$ cat config.mk
export PLATFORM = ihp-sg13g2
export DESIGN_NAME = uart_transmit
export DESIGN_NICKNAME = d
export VERILOG_FILES = /design/src/rtl/uart_transmit.sv
export SDC_FILE = /design/constraint.sdc
export NUM_CORES = 1
export LEC_CHECK = 0
export ABC_AREA = 1
export BUFFER_PORTS_ARGS = -buffer_cell sg13g2_buf_2
export CAP_MARGIN = 40
export CELL_PAD_IN_SITES_DETAIL_PLACEMENT = 0
export CELL_PAD_IN_SITES_GLOBAL_PLACEMENT = 1
export CORE_ASPECT_RATIO = 0.6
export CORE_MARGIN = 24
export CORE_UTILIZATION = 30
export DETAILED_ROUTE_END_ITERATION = 8
export PLACE_DENSITY_LB_ADDON = 0.1
export RECOVER_POWER = 100
export SKIP_LAST_GASP = 1
export SLEW_MARGIN = 25
export SYNTH_ARGS = -nofsm -noshare
export SYNTH_HDL_FRONTEND = slang
export SYNTH_SLANG_ARGS = --single-unit
export TNS_END_PERCENT = 30
$ cat constraint.sdc
create_clock -name clock -period 3.1 [get_ports clock]
set_input_delay 0.155 -clock clock [delete_from_list [all_inputs] [get_ports clock]]
set_output_delay 0.155 -clock clock [all_outputs]
set_load 0.01 [all_outputs]
$ cat src/rtl/uart_transmit.sv
// rtl/uart_transmit.sv - 8N1 UART transmitter with valid/ready byte intake
// Every output is registered from next-state so tx never glitches.
module uart_transmit #(
  parameter int CLK_FREQ = 4_992_000,
  parameter int BAUD     = 9600
) (
  input  logic       clock,
  input  logic       reset,
  input  logic [7:0] dataIn,
  input  logic       send_valid,
  output logic       send_ready,
  output logic       tx,
  output logic       busy,
  output logic       finished_send
);

  localparam int CLKS_PER_BIT = CLK_FREQ / BAUD;
  localparam int CNT_W        = (CLKS_PER_BIT > 2) ? $clog2(CLKS_PER_BIT) : 1;
  localparam logic [CNT_W-1:0] CNT_MAX = CNT_W'(CLKS_PER_BIT - 1);

  if (CLKS_PER_BIT < 2) begin : g_bad_divider
    $error("uart_transmit: CLK_FREQ / BAUD must be at least 2");
  end

  typedef enum logic [1:0] {
    S_IDLE,
    S_START,
    S_DATA,
    S_STOP
  } state_e;

  state_e           state_q, state_d;
  logic [CNT_W-1:0] cnt_q, cnt_d;
  logic [2:0]       idx_q, idx_d;
  logic [7:0]       shift_q, shift_d;
  logic             tx_q, tx_d;
  logic             ready_q, ready_d;
  logic             busy_q, busy_d;
  logic             fin_q, fin_d;
  logic             bit_done;

  always_ff @(posedge clock) begin
    if (reset) begin
      state_q <= S_IDLE;
      cnt_q   <= '0;
      idx_q   <= '0;
      shift_q <= '0;
      tx_q    <= 1'b1;
      ready_q <= 1'b1;
      busy_q  <= 1'b0;
      fin_q   <= 1'b0;
    end else begin
      state_q <= state_d;
      cnt_q   <= cnt_d;
      idx_q   <= idx_d;
      shift_q <= shift_d;
      tx_q    <= tx_d;
      ready_q <= ready_d;
      busy_q  <= busy_d;
      fin_q   <= fin_d;
    end
  end

  always_comb begin
    state_d  = state_q;
    cnt_d    = cnt_q;
    idx_d    = idx_q;
    shift_d  = shift_q;
    fin_d    = 1'b0;
    bit_done = (cnt_q == CNT_MAX);

    case (state_q)
      S_IDLE: begin
        if (send_valid && ready_q) begin
          shift_d = dataIn;
          cnt_d   = '0;
          state_d = S_START;
        end
      end
      S_START: begin
        if (bit_done) begin
          cnt_d   = '0;
          idx_d   = 3'd0;
          state_d = S_DATA;
        end else begin
          cnt_d = cnt_q + CNT_W'(1);
        end
      end
      S_DATA: begin
        if (bit_done) begin
          cnt_d = '0;
          if (idx_q == 3'd7) begin
            state_d = S_STOP;
          end else begin
            idx_d = idx_q + 3'd1;
          end
        end else begin
          cnt_d = cnt_q + CNT_W'(1);
        end
      end
      S_STOP: begin
        if (bit_done) begin
          cnt_d   = '0;
          state_d = S_IDLE;
          fin_d   = 1'b1;
        end else begin
          cnt_d = cnt_q + CNT_W'(1);
        end
      end
      default: begin
        state_d = S_IDLE;
      end
    endcase

    // Line level follows the state being entered, so it lands on the same edge.
    case (state_d)
      S_START: tx_d = 1'b0;
      S_DATA:  tx_d = shift_d[idx_d];
      default: tx_d = 1'b1;
    endcase

    ready_d = (state_d == S_IDLE);
    busy_d  = (state_d != S_IDLE);
  end

  assign send_ready    = ready_q;
  assign tx            = tx_q;
  assign busy          = busy_q;
  assign finished_send = fin_q;

endmodule

$ cat ihp-sg13g2_excerpts/config.mk
# Excerpt of ihp-sg13g2/config.mk
# A value set with ?= is a default, which the design's own settings replace.
export DONT_USE_CELLS += \
sg13g2_lgcp_1 \
sg13g2_sighold \
sg13g2_slgcp_1 \
sg13g2_dfrbp_2
export MIN_ROUTING_LAYER    ?= Metal2
export MAX_ROUTING_LAYER    ?= Metal5
$ cat ihp-sg13g2_excerpts/tech.lef
# Excerpt of ihp-sg13g2/lef/sg13g2_tech.lef
LAYER Metal2
  TYPE ROUTING ;
  DIRECTION VERTICAL ;
  PITCH 0.48 ;
  WIDTH 0.20 ;
END Metal2
LAYER Metal3
  TYPE ROUTING ;
  DIRECTION HORIZONTAL ;
  PITCH 0.42 ;
  WIDTH 0.20 ;
END Metal3
LAYER Metal4
  TYPE ROUTING ;
  DIRECTION VERTICAL ;
  PITCH 0.48 ;
  WIDTH 0.20 ;
END Metal4
LAYER Metal5
  TYPE ROUTING ;
  DIRECTION HORIZONTAL ;
  PITCH 0.42 ;
  WIDTH 0.20 ;
END Metal5
# Excerpt of ihp-sg13g2/lef/sg13g2_stdcell.lef
SITE CoreSite
  CLASS CORE ;
  SIZE 0.48 BY 3.78 ;
END CoreSite
$ cat ihp-sg13g2_excerpts/setRC.tcl
# Excerpt of ihp-sg13g2/setRC.tcl
# kohm/um and pF/um, for estimates until the routed wires are extracted.
set_layer_rc -layer Metal2 -resistance 2.53519E-03 -capacitance 1.69121E-04
set_layer_rc -layer Metal3 -resistance 1.54329E-03 -capacitance 1.82832E-04
set_layer_rc -layer Metal4 -resistance 6.31424E-04 -capacitance 1.66454E-04
set_layer_rc -layer Metal5 -resistance 6.84051E-04 -capacitance 8.57431E-05
set_wire_rc -signal -resistance 2.07259E-03 -capacitance 1.73072E-04
set_wire_rc -clock -resistance 2.48603E-03 -capacitance 1.44812E-04
$ cat ihp-sg13g2_excerpts/cells.lib
/* An excerpt, not the whole library; the values are those that the flow read. It holds, for a
   selection of cell families, the type with the most total area after synthesis (run 1). It also
   covers part of the worst setup path after layout (run 1). Some of that path's arcs have their
   delay table, in full. The other tables are samples, cut to their first index points. Everything
   else is left out. */
/* ihp-sg13g2/lib/sg13g2_stdcell_typ_1p20V_25C.lib */
library (sg13g2_stdcell_typ_1p20V_25C) {
  delay_model : table_lookup;
  capacitive_load_unit (1,pf);
  leakage_power_unit : "1pW";
  time_unit : "1ns";
  voltage_unit : "1V";
  input_threshold_pct_fall : 50;
  input_threshold_pct_rise : 50;
  nom_temperature : 25;
  nom_voltage : 1.2;
  output_threshold_pct_fall : 50;
  output_threshold_pct_rise : 50;
  slew_lower_threshold_pct_fall : 20;
  slew_lower_threshold_pct_rise : 20;
  slew_upper_threshold_pct_fall : 80;
  slew_upper_threshold_pct_rise : 80;
  operating_conditions (sg13g2_stdcell_typ_1p20V_25C) {
    process : 1;
    temperature : 25;
    voltage : 1.2;
  }
  power_lut_template (POWER_7x7ds1) {
    variable_1 : input_transition_time;
    variable_2 : total_output_net_capacitance;
  }
  lu_table_template (TIMING_DELAY_7x7ds1) {
    variable_1 : input_net_transition;
    variable_2 : total_output_net_capacitance;
  }
  power_lut_template (passive_POWER_7x1ds1) {
    variable_1 : input_transition_time;
  }
  cell (sg13g2_dfrbpq_1) {
    area : 48.9888;
    cell_leakage_power : 510.516;
    pin (Q) {
      direction : "output";
      function : "IQ";
    }
    pin (CLK) {
      direction : "input";
      capacitance : 0.00276968;
      rise_capacitance : 0.00296935;
      fall_capacitance : 0.00253673;
      internal_power () {
        rise_power (passive_POWER_7x1ds1) {
          index_1 ("0.0186, 0.0966, 0.174");
          values ( \
            "0.0110468, 0.0106605, 0.0106869" \
          );
        }
      }
    }
    pin (D) {
      direction : "input";
      capacitance : 0.00141962;
      rise_capacitance : 0.00140953;
      fall_capacitance : 0.00142972;
    }
    pin (RESET_B) {
      direction : "input";
      capacitance : 0.00508666;
      rise_capacitance : 0.00509659;
      fall_capacitance : 0.00507838;
    }
    ff (IQ,IQN) {
      clear : "RESET_B'";
      clocked_on : "CLK";
      next_state : "D";
    }
  }
  cell (sg13g2_nand2_1) {
    area : 7.2576;
    cell_leakage_power : 81.2456;
    pin (Y) {
      direction : "output";
      function : "!(A*B)";
      timing () {
        related_pin : "B";
        timing_sense : negative_unate;
        timing_type : combinational;
        cell_rise (TIMING_DELAY_7x7ds1) {
          index_1 ("0.0186, 0.0966, 0.174, 0.3294, 0.6408, 1.263, 2.5074");
          index_2 ("0.001, 0.0234, 0.039, 0.0648, 0.108, 0.18, 0.3");
          values ( \
            "0.0264791, 0.090237, 0.133536, 0.204924, 0.324401, 0.523744, 0.855106", \
            "0.0522366, 0.133473, 0.178013, 0.249646, 0.36911, 0.568743, 0.899858", \
            "0.0659379, 0.1681, 0.217453, 0.29175, 0.411651, 0.610547, 0.942475", \
            "0.0840519, 0.222351, 0.284003, 0.369849, 0.497313, 0.699015, 1.03054", \
            "0.106256, 0.301444, 0.384298, 0.495999, 0.649235, 0.869541, 1.20945", \
            "0.131124, 0.403961, 0.522651, 0.673976, 0.877915, 1.15026, 1.53505", \
            "0.154918, 0.530652, 0.699457, 0.919187, 1.20134, 1.57142, 2.06205" \
          );
        }
      }
    }
    pin (A) {
      direction : "input";
      capacitance : 0.00288593;
      rise_capacitance : 0.00292764;
      fall_capacitance : 0.00284422;
    }
    pin (B) {
      direction : "input";
      capacitance : 0.00297812;
      rise_capacitance : 0.00309603;
      fall_capacitance : 0.0028602;
    }
  }
  cell (sg13g2_nor2_1) {
    area : 7.2576;
    cell_leakage_power : 82.9235;
    pin (Y) {
      direction : "output";
      function : "!(A+B)";
      timing () {
        related_pin : "A";
        timing_sense : negative_unate;
        timing_type : combinational;
        cell_rise (TIMING_DELAY_7x7ds1) {
          index_1 ("0.0186, 0.0966, 0.174, 0.3294, 0.6408, 1.263, 2.5074");
          index_2 ("0.001, 0.0234, 0.039, 0.0648, 0.108, 0.18, 0.3");
          values ( \
            "0.0419479, 0.172917, 0.262696, 0.410879, 0.65908, 1.07259, 1.76256", \
            "0.0656106, 0.20404, 0.294121, 0.442904, 0.691418, 1.10509, 1.79543", \
            "0.078468, 0.231196, 0.322426, 0.471306, 0.720053, 1.13415, 1.82326", \
            "0.0942048, 0.278964, 0.376611, 0.528871, 0.778382, 1.19248, 1.88214", \
            "0.113173, 0.354733, 0.468592, 0.635964, 0.89528, 1.31255, 2.0027", \
            "0.138483, 0.462657, 0.607311, 0.806095, 1.09842, 1.54006, 2.23976", \
            "0.171975, 0.607649, 0.801928, 1.06065, 1.41535, 1.92632, 2.68189" \
          );
        }
      }
      internal_power () {
        related_pin : "B";
        rise_power (POWER_7x7ds1) {
          index_1 ("0.0186, 0.0966");
          index_2 ("0.001, 0.0234");
          values ( \
            "0.00214703, 0.00254861", \
            "0.00206685, 0.00230515" \
          );
        }
      }
    }
    pin (A) {
      direction : "input";
      capacitance : 0.00304068;
      rise_capacitance : 0.00301218;
      fall_capacitance : 0.00306918;
    }
    pin (B) {
      direction : "input";
      capacitance : 0.00291906;
      rise_capacitance : 0.00299277;
      fall_capacitance : 0.00284534;
    }
  }
}
Word level (Yosys, flattened, before mapping):

Cells that the tools add are included.

* register bits after elaboration: 27
* bits of input ports: 11
* word-level logic and storage cells: 45

* add/subtract/negate cells: 2
* magnitude comparators: 1
* equality and inequality tests: 8
* muxes and demuxes: 19
* bitwise logic cells: 1
* reduce and logical (&&, ||, !) cells: 6

Operators with widths (count)
* $mux 10: 2
* $pmux 10 s2: 1
* $mux 8: 2
* $add 10x1->10 const B: 1
* $eq 10x10->1 const B: 1
* $mux 2: 5
* $mux 3: 3
* $pmux 2 s4: 1
* $eq 2x2->1 const B: 3
* $pmux 3 s2: 1
* $eq 2x1->1 const B: 2
* $logic_not 2->1: 2
* $lt 3x4->1 const B: 1
* $add 3x1->3 const B: 1
* $bmux 1 s3: 1
* $eq 3x3->1 const B: 1
* $reduce_or 3->1: 1
* $mux 1: 2
* $ne 2x2->1 const B: 1
* $pmux 1 s2: 1
* $reduce_bool 2->1: 1
* $reduce_or 2->1: 1
* $logic_and 1x1->1: 1
* $not 1->1: 1

Depth between registers and ports, before layout:

Gate-level depths: netlist (run 1).

* depth after elaboration: 7
* depth in mapped cells: 12
* gate-level depth less buffers: 12

Worst setup path before layout (run 1):

Ideal clock, no wire load.

* path kind: register -> register
* start point: register cnt_q[0]
* end point: register tx_q (netlist: tx)
* library setup time: 117 ps
* arrival: 1009 ps
* data required time: 2983 ps
* path slack: 1974 ps
* stages on the path, launching flop included: 13
* path buffers: 0
* cells stage by stage: dfrbpq_1 nand2_2 nor2_2 nand2_2 nor2_2 nand2_2 nor2b_2 nor2_1 nor2_2 nand3_1 nand3_1 nand3_1 nand2_1

* word-level cells in the longest chain between the ends: 6
* elaborated cells between the ends (all ways): 13
* those cells by class: eq/ne: 3; mux: 10

Ends and longest elaborated chain
* from (decl): RTL line 33 `logic [CNT_W-1:0] cnt_q, cnt_d;`
* from (signal assigned): RTL line 54 `cnt_q <= cnt_d;`
* $eq 10x10->1 (*): RTL line 70 `bit_done = (cnt_q == CNT_MAX);`
* $mux 3, on equally long branches: RTL line 90, 81
* $pmux 3 s2: RTL line 72 `case (state_q)`
* $bmux 1 s3: RTL line 118 `S_DATA: tx_d = shift_d[idx_d];`
* $mux 1 (not written as such): RTL line 118
* $pmux 1 s2 (*): RTL line 116 `case (state_d)`
* to (signal assigned): RTL line 57 `tx_q <= tx_d;`
* to (decl): RTL line 36 `logic tx_q, tx_d;`

Every way passes the cells marked *; elsewhere a longest branch is shown, timed or not. The select of a mux whose other input is x is not followed.
A chain may end at the register's enable or synchronous reset.

Worst setup path in the final report (run 1):

Same ends and word-level chain as after synthesis.

The excerpt's cells in the synthesized netlist (run 1):

Instances and area
* dfrbpq_1: count 27, area of all instances 1322.7 µm²
* nor2_1: count 27, area of all instances 196.0 µm²
* nand2_1: count 26, area of all instances 188.7 µm²
* other types (20): count 101, area of all instances 912.6 µm²
* total: count 181, area of all instances 2619.9 µm²

Slew, load and delay along the final worst setup path (run 1):

Extracted parasitics: loads include the wires, and delays are computed at the effective capacitance, not at the whole load.

* path kind: register -> register
* launch clock arrival: 0.2001 ns

Arc by arc
* dfrbpq_1: arc CLK -> Q, transitions rise -> rise, input wire delay 0.0000 ns, slew at the input 0.0536 ns, output load 0.0172 pF, arc delay 0.2203 ns
* nand2_1: arc A -> Y, transitions rise -> fall, input wire delay 0.0002 ns, slew at the input 0.0776 ns, output load 0.0196 pF, arc delay 0.1368 ns
* nor2_1: arc B -> Y, transitions fall -> rise, input wire delay 0.0003 ns, slew at the input 0.1274 ns, output load 0.0151 pF, arc delay 0.1599 ns
* nand2_2: arc A -> Y, transitions rise -> fall, input wire delay 0.0001 ns, slew at the input 0.1517 ns, output load 0.0107 pF, arc delay 0.0863 ns
* nor2_1: arc A -> Y, transitions fall -> rise, input wire delay 0.0001 ns, slew at the input 0.0632 ns, output load 0.0218 pF, arc delay 0.1812 ns
* nand2_1: arc A -> Y, transitions rise -> fall, input wire delay 0.0002 ns, slew at the input 0.2066 ns, output load 0.0345 pF, arc delay 0.2632 ns
* nand2_1: arc B -> Y, transitions fall -> rise, input wire delay 0.0008 ns, slew at the input 0.2248 ns, output load 0.0202 pF, arc delay 0.1692 ns
* nand2_1: arc A -> Y, transitions rise -> fall, input wire delay 0.0002 ns, slew at the input 0.1357 ns, output load 0.0065 pF, arc delay 0.0897 ns
* nand3_1: arc A -> Y, transitions fall -> rise, input wire delay 0.0001 ns, slew at the input 0.0661 ns, output load 0.0044 pF, arc delay 0.0514 ns
* nand3_1: arc B -> Y, transitions rise -> fall, input wire delay 0.0000 ns, slew at the input 0.0441 ns, output load 0.0049 pF, arc delay 0.0861 ns
* nand3_1: arc A -> Y, transitions fall -> rise, input wire delay 0.0000 ns, slew at the input 0.0724 ns, output load 0.0075 pF, arc delay 0.0643 ns
* nand2_1: arc A -> Y, transitions rise -> fall, input wire delay 0.0001 ns, slew at the input 0.0528 ns, output load 0.0026 pF, arc delay 0.0474 ns

* arrival: 1.7581 ns
* data required time: 3.1838 ns
* path slack: 1.4256 ns

==> impl_results.md, run 1 <==
* Status: complete, no violations
* F_max at 597 MHz
* Nets at 241
* Synthesized area per cell at about 14 um2
* Max stage delay on crit path at 260 ps
* Worst-Skew Late Latency at 200 ps
* Worst-Margin Slew at 338 ps
* Crit-path max FO at 7
* Placement row count at 18
* Post-synth top cells: dfrbpq_1, nor2_1, nand2_1
* PD cells at between 200 and 250 nW/um2
* Pins Over Slew Limit at 0
* Top post-synthesis cells by area: dfrbpq_1, nor2_1, nand2_1
* Max stage delay cell, worst path: nand2_1
* Tapcells at 0
* Final worst slack at 1430 ps
* Flops & latches, synth at 27
* Gp weighted congestion at 0.486
* Startpoint Class: register
* Max-fanout violation count at 0
* Multi-input logic area at 1100 um2
* Largest net degree at the start of global routing at 9
* Vias at 1,217
* CTS clk-pin slew, worst paths at 50 ps
* Combinational share of power at 9.2%
* Leak Pwr at between 300 and 400 nW
* RSZ-0062 raised after global routing: false
* Worst slew margin relative to its limit at between 80% and 90%
* Total Routed Length at 4490 um
* Critical Path RT at around 3200 ps
* Tmin final at approximately 1700 ps
* WL/cell at 19.6 um
* Max VDD drop at 3810 uV
* CTS sink cnt at 27
* Tot Pwr at 0.697 mW
* Post-DRT Antenna Nets at 0
* Area of the core at 8200 um2
* Critical path's most frequent cell: nand2_1
* Post-synth top area cell: dfrbpq_1
* Int Power at 0.573 mW
* Synth Warn # at 1
* Power share of the sequential group at 70.9%
* Share of layout cells above drive strength 1 at 10.9%
* Sequential standard cell area at between 1000 and 1500 um2
* Switching pwr at ~0.12 mW
* Setup Viol. Count Final at 0
* CP Buf/Inv Count at 0
* Via/cell ratio at 5.31
* Die span in x at 169 um
* Worst path cell trace: nand2_1, nor2_1, nand2_2, nor2_1, nand2_1, nand2_1, nand2_1, nand3_1, nand3_1, nand3_1, nand2_1
* Remaining Overflow, GRT at 0
* CP Capture Type: register
* Clk root buf: buf_4
* Hold path start: dataIn[4]
* Port bufs at 14
* DIE AREA at between 20,000 and 25,000 um2
* Hold-critical path endpoint: shift_q[4]
* Crit path from: cnt_q[0]
* Vias in the first global route at roughly 1.3k
* Critical path arrival at 1760 ps
* Mapped Cells at approximately 180
* Final hold vios at 0
* Top-area cell type share of the netlist area at 50.5%
* Top Family by Delay on Critical Path: simple AND/OR/NAND/NOR gates
* Global-route wire length before repair at 7550 um
* Synthesized area at 2620 um2
* Reg-to-Reg Start: cnt_q[0]
* Number of remaining DRC errors at 0
* Part of the cycle the worst path needs at a little over half
* Reg2Reg Depth at 11
* Hold depth at 3
* Aggregate global-route resource usage at 3.24%
* Switching share of power at 17.7%
* Synth-to-layout area growth at 13.8%
* Initial antenna violation count at 0
* Postcts setup bufs at 0
* Clock network power share at 19.9%
* Post-DP HPWL at 3640 um
* Inserted Diodes at 0
* H-tree Lvls at 2
* Chip height at between 100 and 150 um
* Sequential fraction of the synthesis area at around 50%
* Setup WS pre-CTS at roughly 1700 ps
* CTS tree: done
* Skew final at ~6.0 ps
* R2r setup slk at 1430 ps
* Starting Density at 32.0%
* Fill cells at 561
* Initial DRC Count at 33
* Worst Hold Class: primary input to register
* Predominant post-synthesis flop cell: dfrbpq_1
* Clock Tree Buf Depth at 2
* Library cells used by synthesis at 23
* DR pass1 iterations at 4
* FF-to-FF End: tx
* Num CTS Buffers at 5
* Number of primary I/O pins at 15
* Setup Crit Path Kind: register to register
* # Max-Cap Violations at 0
* Post-cts sizing count at 0
* Hold-fix buffers, CTS at 0
* Fin Setup TNS at 0 ps
## routing by layer
metal | global-route usage, % | vias up | wire [um] | part of all wire [%]
Metal5 | 0 | - | 0 | 0
Metal4 | 0 | 0 | 7 | 0.16
Metal3 | 6.29 | 4 | 2420 | 54
Metal2 | 6.68 | 541 | 2070 | 46
Metal1 | - | 672 | - | -
## layout make-up
type	instances	area share, %
clock buffer	5	2.43
clock inverter	1	0.183
inverter	21	3.90
multi-input combinational	128	37.1
sequential	27	44.4
tie	27	6.57
timing repair buffer	20	5.48
## tightest hold or removal path, cell delays in order
cell     delay (ps)
buf_2            60
o21ai_1         120
nor2_1           30
## kinds of logic after synthesis
| logic type | Yosys count | synth area share [%] |
|---|---|---|
| AND/OR/NAND/NOR | 100 | 33.2 |
| AO/OA/AOI/OAI | 28 | 10.5 |
| flip-flops | 27 | 50.5 |
| buffers and inverters | 25 | 5.61 |
| other | 1 | 0.277 |
## per-stage QoR
stage / std cells / instance area, um2 / hold slack, ps / utilization (%)
after floorplan: 207 / 2810 / 280 / -
after global placement: 223 / 2950 / 303 / 36.0
after detailed placement: 223 / 2950 / 311 / 36.0
after CTS: 229 / 3030 / 190 / 36.9
after global routing: 229 / 2980 / 193 / 36.4
final: 229 / 2980 / 198 / 36.4
## worst max-delay path by stage
stage               end  slack [ps]  depth (start not counted)
floorplan            tx        1970                         12
global placement     tx        1730                          9
detailed placement   tx        1740                          9
CTS                  tx        1720                          9
global route         tx        1210                         11
finish               tx        1430                         11
## registers in the layout (all words and copies together) (netlist names)
signal / count
busy: 1
cnt_q: 10
finished_send: 1
idx_q: 3
send_ready: 1
shift_q: 8
state_q: 2
tx: 1
## power groups by stage
stage               Clock, mW  Sequential [mW]  Combinational (mW)
floorplan                   0            0.501              0.0440
global placement            0            0.501              0.0676
detailed placement          0            0.501              0.0668
CTS                     0.145            0.494              0.0672
global route            0.157            0.494              0.0746
finish                  0.139            0.494              0.0641
## cell usage in the layout, fill, tap and decap left out
| master | netlist | final |
|---|---|---|
| nand2_1 | 26 | 31 |
| nand2b_1 | 8 | 9 |
| nand4_1 | 1 | 1 |
| inv_2 | 1 | 1 |
| nor3_2 | 2 | 2 |
| a22oi_1 | 2 | 2 |
| buf_1 | 3 | 10 |
| buf_4 | 0 | 5 |
| buf_2 | 1 | 10 |
| nor2b_2 | 2 | 2 |
| and3_1 | 1 | 1 |
| a221oi_1 | 3 | 3 |
| inv_1 | 20 | 21 |
| nor2_1 | 27 | 31 |
| nand2_2 | 6 | 1 |
| tiehi | 1 | 27 |
| nor3_1 | 3 | 3 |
| o21ai_1 | 14 | 14 |
| nor2_2 | 8 | 4 |
| nand3_1 | 13 | 13 |
| nor2b_1 | 2 | 2 |
| dfrbpq_1 | 27 | 27 |
| a21oi_1 | 9 | 9 |
No activity file was read; power rests on OpenSTA's default activity.
==> run 2, diff against run 1 <==
- clock period: 3.1 -> 1.4 ns (I/O delays scaled with it)
==> run 2 against run 1 <==
Utilization up 1.5 points. Combinational power up 130%. Register-to-register slack worse by 1300 ps. Sequential power up 120%. Worst hold slack worse by 160 ps.
==> impl_results.md, run 2 (synthesis gave the netlist of run 1 again) <==
* Status: complete, no violations
* Tot Pwr at between 1.5 and 2 mW
* # Max-Cap Violations at 0
* Power share of the sequential group at 70.9%
* Critical path arrival at 1380 ps
* PD cells at 498 nW/um2
* F_max at about 770 MHz
* Max VDD drop at 4350 uV
* Skew final at 2.58 ps
* CTS sink cnt at 27
* Remaining Overflow, GRT at 0
* CTS clk-pin slew, worst paths at about 50 ps
* Fill cells at between 500 and 600
* Global-route wire length before repair at 7230 um
* DIE AREA at 20,300 um2
* Worst slew margin relative to its limit at 93.0%
* Initial antenna violation count at 0
* Inserted Diodes at 0
* Clk root buf: buf_4
* Via/cell ratio at between 5 and 6
* Most common cell after layout, fill and taps aside: tiehi
* Startpoint Class: register
* Int Power at 1.27 mW
* Total Routed Length at 4600 um
* Most frequent cells in the layout: tiehi, nor2_1, nand2_1, dfrbpq_1, inv_1
* Placed insts at 225
* H-tree Lvls at 2
* Crit-path max FO at 4
* Hold Slack at roughly 33 ps
* Nets at 250
* Worst-Skew Late Latency at around 200 ps
* Starting Density at 32.0%
* Critical Path RT at 1480 ps
* Switching pwr at 0.272 mW
* Number of remaining DRC errors at 0
* Setup Crit Path Kind: register to register
* Share of layout cells above drive strength 1 at approximately 18%
* Setup Viol. Count Final at 0
* Pins Over Slew Limit at 0
* Number of primary I/O pins at 15
* Die span in x at 169 um
* Placement row count at 18
* Part of the cycle the worst path needs at 93.1%
* Worst-Margin Slew at 175 ps
* Port bufs at 14
* Vias at 1,212
* Largest Register: cnt_q
* Clock network power share at 19.5%
* Area of the core at 8200 um2
* Max-fanout violation count at 0
* Max reg flops at 10
* Switching share of power at 17.6%
* Vias in the first global route at around 1.3k
* Combinational share of power at a little under a tenth
* Post-DP HPWL at 3730 um
* CTS tree: done
* Synth-to-layout area growth at 18.6%
* Gp weighted congestion at 0.482
* Hold-fix buffers, CTS at 0
* Worst Hold Class: primary input to register
* Biggest regs: cnt_q (10), shift_q (8), idx_q (3)
* CP Capture Type: register
* WL/cell at around 19 um
* RSZ-0062 raised after global routing: true
* DR pass1 iterations at 4
* Final hold vios at 0
* Tapcells at 0
* Clock Tree Buf Depth at 2
* Num CTS Buffers at 5
* Leak Pwr at 323 nW
* Tmin final at between 1000 and 1500 ps
* Aggregate global-route resource usage at between 3 and 4%
* Initial DRC Count at 47
* Post-DRT Antenna Nets at 0
* Final std cells w/o fill at 238
* Chip height at 120 um
* Largest net degree at the start of global routing at 9
run 2: final timing paths:
check / slack (ps) / from / endpoint / cells past startpoint
worst min-delay path: 30 / reset / cnt_q[3] / 2
worst max register to register: 100 / state_q[1] / tx / 10
worst max-delay path: 100 / state_q[1] / tx / 10
worst min register to register: 300 / cnt_q[0] / cnt_q[0] / 1
run 2: critical path, cell delays in order (launching register included):
cell	delay [ps]
dfrbpq_1	230
inv_1	60
nor2_1	140
inv_1	70
nor3_2	150
nand3_1	150
o21ai_1	90
nand3_1	110
nand3_1	60
nand3_1	90
nand2_1	50
run 2: layer usage:
metal	track usage, %	routed length, um	share of wire [%]
Metal2	6.23	2100	46
Metal3	6.36	2490	54
Metal4	0	12	0.26
Metal5	0	0	0
run 2: cell type report:
cell class	instances	area, um2	area share (%)
flip-flops and latches	27	1330	42.8
clock inverters	1	5.44	0.175
clock buffers	5	72.6	2.34
tie cells	27	196	6.31
inverters	21	116	3.74
repair buffers	29	229	7.36
multi-input cells	128	1160	37.3
run 2: stage by stage:
step                      TNS, ps  util, %  cell area (um2)  setup slack [ps]
after floorplan                 0        -             2810               274
after global placement          0     36.1             2960              77.5
after detailed placement        0     36.1             2960              55.6
after CTS                       0     37.1             3040              41.8
after global routing        -26.4     37.9             3110             -26.4
final                           0     37.9             3110              96.8
run 2: repair_timing:
action                     CTS  global route
setup buffers                0             7
gates resized for setup      0             7
hold endpoints to repair     0             0
setup endpoints to repair    0             2
run 2: power by group through the flow:
stage | sequential [mW] | clock, mW | combinational [mW]
after floorplan | 1.11 | 0 | 0.0975
after global placement | 1.11 | 0 | 0.153
after detailed placement | 1.11 | 0 | 0.151
after CTS | 1.09 | 0.319 | 0.152
after global routing | 1.10 | 0.351 | 0.169
final | 1.10 | 0.302 | 0.149
==> run 3, diff against run 2 <==
- SETUP_SLACK_MARGIN: default -> 0.5
==> run 3 against run 2 <==
Setup slack gained 36 ps. Sequential share of layout area shrank 2.4 points. Count of clock-buffer cells in the layout grew 2. Sequential power is essentially flat. First-iteration DRC count grew 13%. Clock power grew 7.0%. Critical path type unchanged. Largest cell class unchanged. Largest power group unchanged. Highest routed layer unchanged.
==> impl_results.md, run 3 (synthesis gave the netlist of run 1 again) <==
* RSZ-0062 raised after global routing: true
* DIE AREA at 20,300 um2
* Clk root buf: buf_4
* Initial antenna violation count at 0
* Fin Setup TNS at 0 ps
* Max reg flops at 10
* Hold path start: reset
* Number of remaining DRC errors at 0
* Reg2Reg Depth at 11
* Vias in the first global route at around 1.4k
* Synth-to-layout area growth at 25.7%
* Placement row count at 18
* Via/cell ratio at 5.02
* Remaining Overflow, GRT at 0
* Leak Pwr at 312 nW
* Worst Hold Class: primary input to register
* Port bufs at 14
* Nets at 270
* Worst slew margin relative to its limit at 92.5%
* Final std cells w/o fill at 260
* Tmin final at 1270 ps
* H-tree Lvls at 2
* Inserted Diodes at 0
* Aggregate global-route resource usage at between 3 and 4%
* Starting Density at a little under a third
* Die span in x at 169 um
* Num CTS Buffers at 5
* Clock Tree Buf Depth at 2
* Setup Viol. Count Final at 0
* Area of the core at 8200 um2
* Hold-critical path endpoint: cnt_q[9]
* Startpoint Class: register
* Initial DRC Count at 53
* Number of primary I/O pins at 15
* Max-fanout violation count at 0
* Most common cell after layout, fill and taps aside: buf_1
* CTS sink cnt at 27
* Post-DRT Antenna Nets at 0
* WL/cell at between 15 and 20 um
* Final Core Density at around two fifths
* Worst-Skew Late Latency at 200 ps
* Gp weighted congestion at 0.481
* Largest Register: cnt_q
* Share of layout cells above drive strength 1 at between 10% and 20%
* CP Capture Type: register
* Reg-to-Reg Start: cnt_q[0]
* Global-route wire length before repair at 7950 um
* DR pass1 iterations at 4
* Final hold vios at 0
* CTS clk-pin slew, worst paths at roughly 50 ps
* Tapcells at 0
* Critical path arrival at 1330 ps
* CTS tree: done
* Part of the cycle the worst path needs at 90.5%
* Setup Crit Path Kind: register to register
* Placed insts at around 220
* Status: complete, no violations
* Hold-fix buffers, CTS at 0
* PD cells at 484 nW/um2
* Critical Path RT at approximately 1500 ps
* Pins Over Slew Limit at 0
* Total Routed Length at 5030 um
* Tot Pwr at 1.59 mW
* Hold depth at 2
* Crit-path max FO at 3
* Max VDD drop at 7810 uV
* Skew final at 3.39 ps
* Biggest regs: cnt_q (10), shift_q (8), idx_q (3)
* Largest net degree at the start of global routing at 9
* Worst-Margin Slew at 187 ps
* # Max-Cap Violations at 0
* Chip height at 120 um
* Vias at 1,305
* R2r setup slk at 130 ps
* FF-to-FF End: cnt_q[9]
* Most frequent cells in the layout: buf_1, tiehi, nor2_1, dfrbpq_1
* F_max at 789 MHz
* Post-DP HPWL at 3820 um
[run 3: changes by cell type in the layout (fill, tap and decap cells not counted), sizes merged]
cell,before,now
buf,34,56
[run 3: worst max-delay path: stages, from the launching register on]
cell and delay (ps):
dfrbpq_2 200, nand2_2 80, nor2_2 90, buf_1 100
nand2_1 80, nor2_2 70, nand2_2 60, nor2b_1 110
nand2_2 70, nor2_2 70, nand2_2 60, a221oi_1 140
[run 3: final cells by class]
type,count,area (um2)
inverter,21,116
multi-input combinational,128,1180
fill,553,4900
clock buffer,7,87.1
timing repair buffer,49,377
clock inverter,1,5.44
tie,27,196
sequential,27,1330
[run 3: report_power, final]
group | internal, mW | switching [mW]
clock network | 0.151 | 0.172
logic | 0.0684 | 0.106
registers | 1.09 | 0.00840
total | 1.31 | 0.287
[run 3: timing repair]
action,in CTS,in global routing
setup endpoints to repair,26,27
resized for setup,13,7
pin swaps,14,11
gates cloned,0,0
setup buffers,22,6
hold endpoints to repair,0,0
[run 3: how the worst max path moves through the flow]
stage	startpoint	end	slack (ps)	cells after the start
after floorplan	cnt_q[0]	tx	280	12
after CTS	cnt_q[9]	tx	170	12
final	cnt_q[0]	cnt_q[9]	130	11
after global placement	state_q[0]	tx	20	9
after global routing	cnt_q[0]	cnt_q[9]	5	11
after detailed placement	state_q[0]	tx	50	9
[run 3: per-stage QoR]
step | cell area (um2) | hold WS (ps) | worst slack (ps)
6_report | 3290 | 70.6 | 132
5_1_grt | 3290 | 65.2 | 4.70
4_1_cts | 3260 | 62.9 | 166
3_5_place_dp | 2960 | 280 | 47.8
3_3_place_gp | 2960 | 279 | 24.6
2_1_floorplan | 2810 | 195 | 285
[run 3: metal layers]
layer / up-vias / routed length, um / GRT usage, % / part of all wire [%]
Metal1: 736 / - / - / -
Metal2: 551 / 2270 / 6.98 / 45
Metal3: 18 / 2690 / 6.85 / 53
Metal4: 0 / 76 / 0 / 1.5
Metal5: - / 0 / 0 / 0
